===== config.mk =====
export PLATFORM = asap7
export DESIGN_NAME = regfile_wb_arbiter
export DESIGN_NICKNAME = d
export VERILOG_FILES = /design/src/rtl/regfile_wb_arbiter_pkg.sv /design/src/rtl/wb_scoreboard.sv /design/src/rtl/regfile_wb_arbiter.sv
export SDC_FILE = /design/constraint.sdc
export NUM_CORES = 1
export LEC_CHECK = 0
export ABC_AREA = 1
export BUFFER_PORTS_ARGS = -buffer_cell BUFx2_ASAP7_75t_R
export CAP_MARGIN = 20
export CORE_ASPECT_RATIO = 0.8
export CORE_UTILIZATION = 35
export CORNER = TC
export DETAILED_ROUTE_END_ITERATION = 10
export GPL_TIMING_DRIVEN = 0
export HOLD_SLACK_MARGIN = 6.0
export PLACE_DENSITY = 0.54
export SLEW_MARGIN = 40
export SYNTH_ARGS = -nofsm -noshare
export SYNTH_HDL_FRONTEND = slang
export SYNTH_SLANG_ARGS = --single-unit

===== constraint.sdc =====
# times in ps, capacitances in fF
create_clock -name clk -period 476 [get_ports clk]
set_input_delay 71.4 -clock clk [delete_from_list [all_inputs] [get_ports clk]]
set_output_delay 71.4 -clock clk [all_outputs]
set_load 10 [all_outputs]

===== src/rtl/regfile_wb_arbiter_pkg.sv =====
// Shared widths, requester IDs and write-port reset values for the writeback arbiter.
package regfile_wb_arbiter_pkg;

  localparam int XLEN         = 32;
  localparam int NREG         = 32;
  localparam int REG_W        = $clog2(NREG);
  localparam int STARVE_LIMIT = 3;
  localparam int CNT_W        = $clog2(STARVE_LIMIT + 1);

  localparam logic [CNT_W-1:0] STARVE_MAX = CNT_W'(STARVE_LIMIT);

  typedef enum logic {
    REQ_ALU = 1'b0,
    REQ_LSU = 1'b1
  } req_id_e;

  localparam logic [REG_W-1:0] WB_RST_ADDR = '0;
  localparam logic [XLEN-1:0]  WB_RST_DATA = '0;

endpackage


===== src/rtl/wb_scoreboard.sv =====
// Per-register pending-write scoreboard: set on issue, cleared by a granted writeback.
module wb_scoreboard
  import regfile_wb_arbiter_pkg::*;
(
  input  logic             clk,
  input  logic             rst,
  input  logic             i_iss_valid,
  input  logic [REG_W-1:0] i_iss_rd,
  output logic             o_iss_ready,
  input  logic             i_clr_valid,
  input  logic [REG_W-1:0] i_clr_rd,
  input  logic [REG_W-1:0] i_rs1_addr,
  input  logic [REG_W-1:0] i_rs2_addr,
  output logic             o_rs1_busy,
  output logic             o_rs2_busy
);

  logic [NREG-1:0] r_pending;
  logic [NREG-1:0] w_set_mask;
  logic [NREG-1:0] w_clr_mask;

  assign o_iss_ready = ~r_pending[i_iss_rd] | (i_iss_rd == '0);
  assign o_rs1_busy  = r_pending[i_rs1_addr] & (i_rs1_addr != '0);
  assign o_rs2_busy  = r_pending[i_rs2_addr] & (i_rs2_addr != '0);

  // x0 is never marked pending, so a clear of x0 is harmless.
  always_comb begin
    w_set_mask = '0;
    w_clr_mask = '0;
    if (i_iss_valid && o_iss_ready && (i_iss_rd != '0))
      w_set_mask[i_iss_rd] = 1'b1;
    if (i_clr_valid)
      w_clr_mask[i_clr_rd] = 1'b1;
  end

  always_ff @(posedge clk or posedge rst) begin
    if (rst) r_pending <= '0;
    else     r_pending <= (r_pending & ~w_clr_mask) | w_set_mask;
  end

endmodule


===== src/rtl/regfile_wb_arbiter.sv =====
// Arbitrates ALU and LSU writebacks onto the single registered register-file write port.
// Define WB_ARB_RR_EN to replace the ALU-priority/starvation scheme with round-robin.
module regfile_wb_arbiter
  import regfile_wb_arbiter_pkg::*;
(
  input  logic             clk,
  input  logic             rst,
  input  logic             alu_wb_valid,
  input  logic [REG_W-1:0] alu_wb_rd,
  input  logic [XLEN-1:0]  alu_wb_data,
  output logic             alu_wb_ready,
  input  logic             lsu_wb_valid,
  input  logic [REG_W-1:0] lsu_wb_rd,
  input  logic [XLEN-1:0]  lsu_wb_data,
  output logic             lsu_wb_ready,
  input  logic             iss_valid,
  input  logic [REG_W-1:0] iss_rd,
  output logic             iss_ready,
  input  logic [REG_W-1:0] rs1_addr,
  input  logic [REG_W-1:0] rs2_addr,
  output logic             rs1_busy,
  output logic             rs2_busy,
  output logic             rf_we,
  output logic [REG_W-1:0] rf_waddr,
  output logic [XLEN-1:0]  rf_wdata
);

  // Handshake: a writeback transfers when valid && ready; a losing requester holds
  // valid, rd and data stable until it sees ready.
  logic             w_contend;
  req_id_e          w_win;
  logic             w_fire;
  logic [REG_W-1:0] w_rd;
  logic [XLEN-1:0]  w_data;

  assign w_contend = alu_wb_valid & lsu_wb_valid;

`ifdef WB_ARB_RR_EN
  req_id_e r_rr_last;

  always_comb begin
    w_win = lsu_wb_valid ? REQ_LSU : REQ_ALU;
    if (w_contend)
      w_win = (r_rr_last == REQ_ALU) ? REQ_LSU : REQ_ALU;
  end

  always_ff @(posedge clk or posedge rst) begin
    if (rst)            r_rr_last <= REQ_ALU;
    else if (w_contend) r_rr_last <= w_win;
  end
`else
  logic [CNT_W-1:0] r_starve_cnt;

  always_comb begin
    w_win = lsu_wb_valid ? REQ_LSU : REQ_ALU;
    if (w_contend)
      w_win = (r_starve_cnt == STARVE_MAX) ? REQ_LSU : REQ_ALU;
  end

  // Counts consecutive contention cycles the ALU has won.
  always_ff @(posedge clk or posedge rst) begin
    if (rst)                                r_starve_cnt <= '0;
    else if (w_contend && w_win == REQ_ALU) r_starve_cnt <= r_starve_cnt + 1'b1;
    else                                    r_starve_cnt <= '0;
  end
`endif

  assign alu_wb_ready = alu_wb_valid & (w_win == REQ_ALU);
  assign lsu_wb_ready = lsu_wb_valid & (w_win == REQ_LSU);
  assign w_fire       = alu_wb_ready | lsu_wb_ready;
  assign w_rd         = (w_win == REQ_LSU) ? lsu_wb_rd   : alu_wb_rd;
  assign w_data       = (w_win == REQ_LSU) ? lsu_wb_data : alu_wb_data;

  // Writes to x0 are consumed without touching the register file.
  always_ff @(posedge clk or posedge rst) begin
    if (rst) begin
      rf_we    <= 1'b0;
      rf_waddr <= WB_RST_ADDR;
      rf_wdata <= WB_RST_DATA;
    end else begin
      rf_we <= w_fire && (w_rd != '0);
      if (w_fire && (w_rd != '0)) begin
        rf_waddr <= w_rd;
        rf_wdata <= w_data;
      end
    end
  end

  wb_scoreboard u_scoreboard (
    .clk         (clk),
    .rst         (rst),
    .i_iss_valid (iss_valid),
    .i_iss_rd    (iss_rd),
    .o_iss_ready (iss_ready),
    .i_clr_valid (w_fire),
    .i_clr_rd    (w_rd),
    .i_rs1_addr  (rs1_addr),
    .i_rs2_addr  (rs2_addr),
    .o_rs1_busy  (rs1_busy),
    .o_rs2_busy  (rs2_busy)
  );

endmodule


==> impl_metrics.csv, run 1 <==
group,metric,value,unit
yosys,synth-seq-area-share,32.0,%
placement,placed_cells,1016,
critical_path,cp_top_family,"buffers and inverters",
yosys,synth_seq_cells,72,
layout,layout.area.seq,27.3,um2
sta,worst_slew_pin_slew,125,ps
yosys,yosysWarnings,1,
yosys,synthTopCellsByArea,"DFFASRHQNx1 32%, NAND2x1 15%, OAI21x1 12%",
yosys,syn_area,85.2,um2
layout,final_cell_area,103,um2
grt,grt_usage,8.81,%
pwr,p_leak,68.8,nW
yosys,synth_top_area_cell,"DFFASRHQNx1",
yosys,synth_ff_type,"DFFASRHQNx1",
routing,drc,0,
yosys,synth_top_cell_area_share,32.0,%
clock_tree,clk_latency,66,ps
placement,portBuffers,130,
floorplan,die_w,19.4,um
grt,grt_pass1_wl,3390,um
floorplan,row_count,51,
floorplan,io_pins,137,
sta,slew_viol_final,0,
placement,post_dp_cell_area,101,um2
min_path,hold_path_class,"in2async",
grt,grt_pass1_vias,6368,
clock_tree,clockRootBuffer,"BUFx4",
critical_path,cp-end-kind,"primary output",
layout,multi_input_area,48.9,um2
critical_path,crit_top_cell,"BUFx2",
routing,avgViaCountPerCell,6.63,
yosys,synth_cells,711,
clock_tree,cts_setup_buffers,0,
clock_tree,hold_buffers,0,
sta,setup_violations,0,
clock_tree,clkTransAtPathRegs,27,ps
routing,first_pass_iters,4,
routing,via_count,6837,
routing,wl_m4,148,um
pwr,finalPower,0.636,mW
clock_tree,numClockSinks,72,
floorplan,die_h,16.0,um
floorplan,coreArea,239,um2
critical_path,startpoint_type,"flip-flop",
routing,final_antenna_net_count,0,
sta,rsz0062_at_grt,"false",
pwr,irDropWorstVdd,1380,uV
layout,fin_cells,1032,
yosys,post_synth.cell_area_avg,0.120,um2
run_status,outcome,"complete, no violations",
sta,final-hold-violation-count,0,
critical_path,path_buf_inv,3,
critical_path,worstReg2RegStart,"r_starve_cnt[0]",
layout,layout-drive-gt1-share,25.7,%
sta,fin_crit_sh,86.9,%
floorplan,start_util,35.6,%
layout,utilization,43.0,%
clock_tree,cts_tree,"done",
critical_path,crit_chain,"OAI21x1 -> NAND2x2 -> BUFx6f -> BUFx2 -> AND2x2 -> BUFx2",
routing,drt-m2-wl,983,um
routing,drt-initial-drc-count,110,
clock_tree,cts_buffer_depth,2,
critical_path,path_max_fanout,10,
clock_tree,cts.repair.resized,0,
yosys,synth-async-reset-ratio,100,%
floorplan,die_area,310,um2
layout,num_antenna_cells,0,
layout,fillers,1391,
sta,skew,5.49,ps
critical_path,cp_slowest_cell,"DFFASRHQNx1",
clock_tree,numCtsBuffers,9,
placement,dp_hpwl,1750,um
critical_path,timing.rr.end,"u_scoreboard.r_pending[15]",
routing,wl_m3,980,um
grt,grt_start_max_net_pins,32,
layout,nets,1019,
critical_path,critPathMaxStageDelay,73,ps
routing,routedWlPerCell,2.15,um
pwr,powerDensity,6180,nW/um2
critical_path,r2r_slack,117,ps
sta,relSlewSlack,61.0,%
critical_path,reg2reg_depth,8,
grt,grt-ovfl-total,0,
critical_path,crit_arrival,342,ps
sta,max_freq,2420,MHz
critical_path,critical_path_class,"reg2out",
placement,gp_congestion,0.564,
clock_tree,cts-htree-levels,3,
layout,syn2layout_area_growth,20.9,%
sta,fin_crit,414,ps
routing,drt-total-wl,2220,um
yosys,synthDistinctLibCells,24,
critical_path,required,405,ps
sta,finalSetupTns,0,ps
run,max_cap_violations,0,
==> power by group <==
group	internal (mW)	leakage [nW]	switching [mW]
sequential	0.189	12.1	0.0221
clock	0.0426	1.78	0.0702
combinational	0.103	54.9	0.209
==> through the flow <==
stage          hold WS, ps  setup slack (ps)
2_1_floorplan         65.9               104
3_3_place_gp          68.8              74.5
3_5_place_dp          69.0              74.9
4_1_cts               8.64              60.0
5_1_grt               7.37              47.7
6_report              9.42              62.5
==> worst reg2reg max path: cells and delay by family, from the launching register on <==
family	cells	stage delay (ps)
and+or+nand+nor	3	114
buffers and inverters	1	29
AOI/OAI and AO/OA	4	124
DFF	1	73
==> metal layers <==
metal,vias to the layer above,share of wire (%),global-route usage [%]
M3,371,44,16.3
M4,111,6.7,2.07
M5,0,4.9,3.11
M2,3712,44,21.6
M6,0,0,0
M1,2643,-,-
M7,-,0,0
==> synthesized netlist by cell type, types with 4 or more instances <==
| cell type | instances |
|---|---|
| BUFx6f | 6 |
| NOR2x1 | 20 |
| DFFASRHQNx1 | 72 |
| BUFx12f | 4 |
| OR3x1 | 31 |
| AO21x1 | 76 |
| NAND3x1 | 8 |
| BUFx3 | 7 |
| OAI21x1 | 87 |
| AND3x1 | 44 |
| AOI21x1 | 25 |
| NAND2x2 | 23 |
| NAND2x1 | 147 |
| INVx1 | 105 |
| BUFx2 | 25 |
| OA21x2 | 20 |
==> how the worst max path moves through the flow <==
| stage | cells after the start | slack [ps] | to | startpoint |
|---|---|---|---|---|
| 2_1_floorplan | 10 | 104 | rs1_busy | rs1_addr[0] |
| 3_3_place_gp | 11 | 74 | rs1_busy | rs1_addr[0] |
| 3_5_place_dp | 11 | 75 | rs1_busy | rs1_addr[0] |
| 4_1_cts | 6 | 60 | alu_wb_ready | r_starve_cnt[0] |
| 5_1_grt | 6 | 48 | alu_wb_ready | r_starve_cnt[0] |
| 6_report | 6 | 62 | alu_wb_ready | r_starve_cnt[0] |
==> state kept, by name (all words and copies together) (netlist names) <==
| name | count |
|---|---|
| rf_wdata | 32 |
| u_scoreboard.r_pending | 32 |
| rf_waddr | 5 |
| r_starve_cnt | 2 |
| rf_we | 1 |
==> logic make-up after synthesis <==
group / count (synthesis) / share of synthesized area [%]
and+or+nand+nor: 278 / 31.1
AOI/OAI and AO/OA: 212 / 26.2
buffers and inverters: 148 / 10.6
DFF: 72 / 32.0
other: 1 / 0.0513
==> area by class of cell <==
cell class | instances | area share (%)
multi-input combinational | 490 | 47.4
sequential | 72 | 26.5
timing repair buffer | 132 | 9.82
inverter | 106 | 4.57
buffer | 42 | 4.23
tie | 72 | 3.06
tap | 102 | 2.89
clock buffer | 10 | 0.962
clock inverter | 6 | 0.524
==> layout by cell type (no fill, tap or decap), types with 3 or more instances in the layout <==
master / Yosys / routed
INVx3: 1 / 4
OA21x2: 20 / 20
AND3x1: 44 / 44
OAI21x1: 87 / 87
INVx1: 105 / 104
BUFx12f: 4 / 4
AO21x1: 76 / 76
BUFx3: 7 / 7
OR3x1: 31 / 31
BUFx6f: 6 / 6
AOI21x1: 25 / 25
NAND2x1: 147 / 147
BUFx4: 0 / 9
NAND3x1: 8 / 8
NOR2x1: 20 / 20
BUFx2: 25 / 156
NAND2x2: 23 / 23
AND2x2: 3 / 3
DFFASRHQNx1: 72 / 72
TIEHIx1: 1 / 72
(Power assumes the default switching activity.)
==> inputs of run 2 (changes only) <==
- CORE_UTILIZATION: 35 -> 40
- PLACE_DENSITY: 0.54 -> 0.63
==> impl_metrics.csv, run 2 (synthesis gave the netlist of run 1 again) <==
group,metric,value,unit
pwr,p_seq_share,32.9,%
critical_path,startpoint_type,"flip-flop",
critical_path,path_buf_inv,3,
critical_path,path_max_fanout,10,
critical_path,required,405,ps
routing,via_count,6805,
pwr,p_clk_share,18.1,%
grt,grt_usage,9.49,%
floorplan,die_h,15.1,um
routing,routedWlPerCell,2.08,um
floorplan,io_pins,137,
layout,reg.largest.list,"rf_wdata (32), u_scoreboard.r_pending (32), rf_waddr (5)",
layout,layout-drive-gt1-share,25.6,%
clock_tree,cts_buffer_depth,2,
placement,gp_congestion,0.581,
routing,first_pass_iters,4,
pwr,irDropWorstVdd,1770,uV
floorplan,start_util,40.5,%
clock_tree,clkTransAtPathRegs,24,ps
pwr,powerDensity,6190,nW/um2
grt,grt_start_max_net_pins,37,
pwr,p_leak,68.9,nW
sta,worst_slack,67.3,ps
critical_path,cp_slowest_cell,"DFFASRHQNx1",
critical_path,critical_path_class,"reg2out",
routing,drc,0,
critical_path,critPathMaxStageDelay,72,ps
critical_path,crit_chain,"OAI21x1 -> NAND2x2 -> BUFx6f -> BUFx2 -> AND2x2 -> BUFx2",
critical_path,cp-end-kind,"primary output",
routing,drt-total-wl,2130,um
sta,worst_slew_pin_slew,123,ps
clock_tree,clockRootBuffer,"BUFx4",
layout,final_common_cell,"BUFx2",
pwr,p_int,0.341,mW
critical_path,cp_top_family,"buffers and inverters",
clock_tree,cts_setup_buffers,0,
sta,skew,4.95,ps
layout,syn2layout_area_growth,20.7,%
layout,utilization,48.8,%
floorplan,die_w,18.3,um
run,max_cap_violations,0,
critical_path,crit_top_cell,"BUFx2",
sta,finalSetupTns,0,ps
pwr,p_sw_share,46.5,%
floorplan,die_area,276,um2
sta,fin_crit_sh,85.9,%
placement,portBuffers,130,
critical_path,crit_arrival,337,ps
placement,pre_cts_ws,76.2,ps
sta,slew_viol_final,0,
clock_tree,clk_latency,65,ps
sta,whs,26.4,ps
sta,relSlewSlack,61.6,%
clock_tree,cts-htree-levels,3,
sta,rsz0062_at_grt,"false",
clock_tree,cts.repair.resized,0,
layout,num_antenna_cells,0,
run_status,outcome,"complete, no violations",
clock_tree,numCtsBuffers,9,
floorplan,coreArea,211,um2
routing,drt-initial-drc-count,145,
routing,avgViaCountPerCell,6.64,
clock_tree,cts_tree,"done",
floorplan,row_count,48,
sta,fin_crit,409,ps
sta,max_freq,2450,MHz
routing,final_antenna_net_count,0,
pwr,p_sw,0.296,mW
layout,fillers,1252,
sta,final-hold-violation-count,0,
sta,setup_violations,0,
grt,grt_pass1_vias,6278,
pwr,p_comb_share,49.0,%
grt,grt_pass1_wl,3300,um
layout,layout_common_cells,"156 x BUFx2, 147 x NAND2x1, 104 x INVx1",
clock_tree,numClockSinks,72,
min_path,hold_path_class,"in2async",
grt,grt-ovfl-total,0,
critical_path,r2r_slack,117,ps
placement,dp_hpwl,1670,um
clock_tree,hold_buffers,0,
layout,nets,1019,
-- run 2: worst register-to-register path, stage by stage, from the launching register on --
cell and delay [ps]:
DFFASRHQNx1 72, OAI21x1 53, NAND2x2 24, BUFx6f 29
OAI21x1 30, NOR2x1 29, NAND2x1 66, OAI21x1 24
OAI21x1 13
-- run 2: worst paths after layout --
| path | startpoint | end | cells after the start |
|---|---|---|---|
| worst min-delay path | rst | rf_wdata[14] | 3 |
| max in group asynchronous | rst | u_scoreboard.r_pending[28] | 3 |
| worst max-delay path | r_starve_cnt[0] | alu_wb_ready | 6 |
| worst min register to register | rf_waddr[2] | rf_waddr[2] | 2 |
| min in group clk | alu_wb_valid | r_starve_cnt[0] | 2 |
| worst max register to register | r_starve_cnt[0] | u_scoreboard.r_pending[27] | 8 |
-- run 2: per-layer routing --
metal | wire [um] | part of all wire, % | GRT usage (%) | up-vias
M1 | - | - | - | 2642
M2 | 866 | 41 | 23.1 | 3641
M3 | 940 | 44 | 17.1 | 417
M4 | 210 | 9.9 | 2.77 | 105
M5 | 113 | 5.3 | 3.80 | 0
M6 | 0 | 0 | 0 | 0
M7 | 0 | 0 | 0 | -
-- run 2: power by group through the flow --
stage	Combinational, mW	Clock [mW]	Sequential (mW)
finish	0.312	0.115	0.209
CTS	0.312	0.117	0.209
global route	0.327	0.123	0.212
global placement	0.309	0	0.214
detailed placement	0.312	0	0.214
floorplan	0.256	0	0.209
-- run 2: stage by stage --
| stage | cell area, um2 | instances | power (mW) |
|---|---|---|---|
| 4_1_cts | 103 | 1025 | 0.638 |
| 6_report | 103 | 1025 | 0.637 |
| 3_5_place_dp | 101 | 1010 | 0.526 |
| 3_3_place_gp | 101 | 1008 | 0.523 |
| 2_1_floorplan | 88.3 | 782 | 0.465 |
| 5_1_grt | 103 | 1025 | 0.662 |
-- run 2: area by class of cell --
cell class / instances / area (um2) / share of cell area (%)
clock buffer: 11 / 1.20 / 1.16
tie: 72 / 3.15 / 3.06
inverter: 106 / 4.71 / 4.58
tap: 96 / 2.80 / 2.72
timing repair buffer: 132 / 10.1 / 9.84
clock inverter: 4 / 0.350 / 0.340
multi-input combinational: 490 / 48.9 / 47.5
sequential: 72 / 27.3 / 26.5
buffer: 42 / 4.36 / 4.24
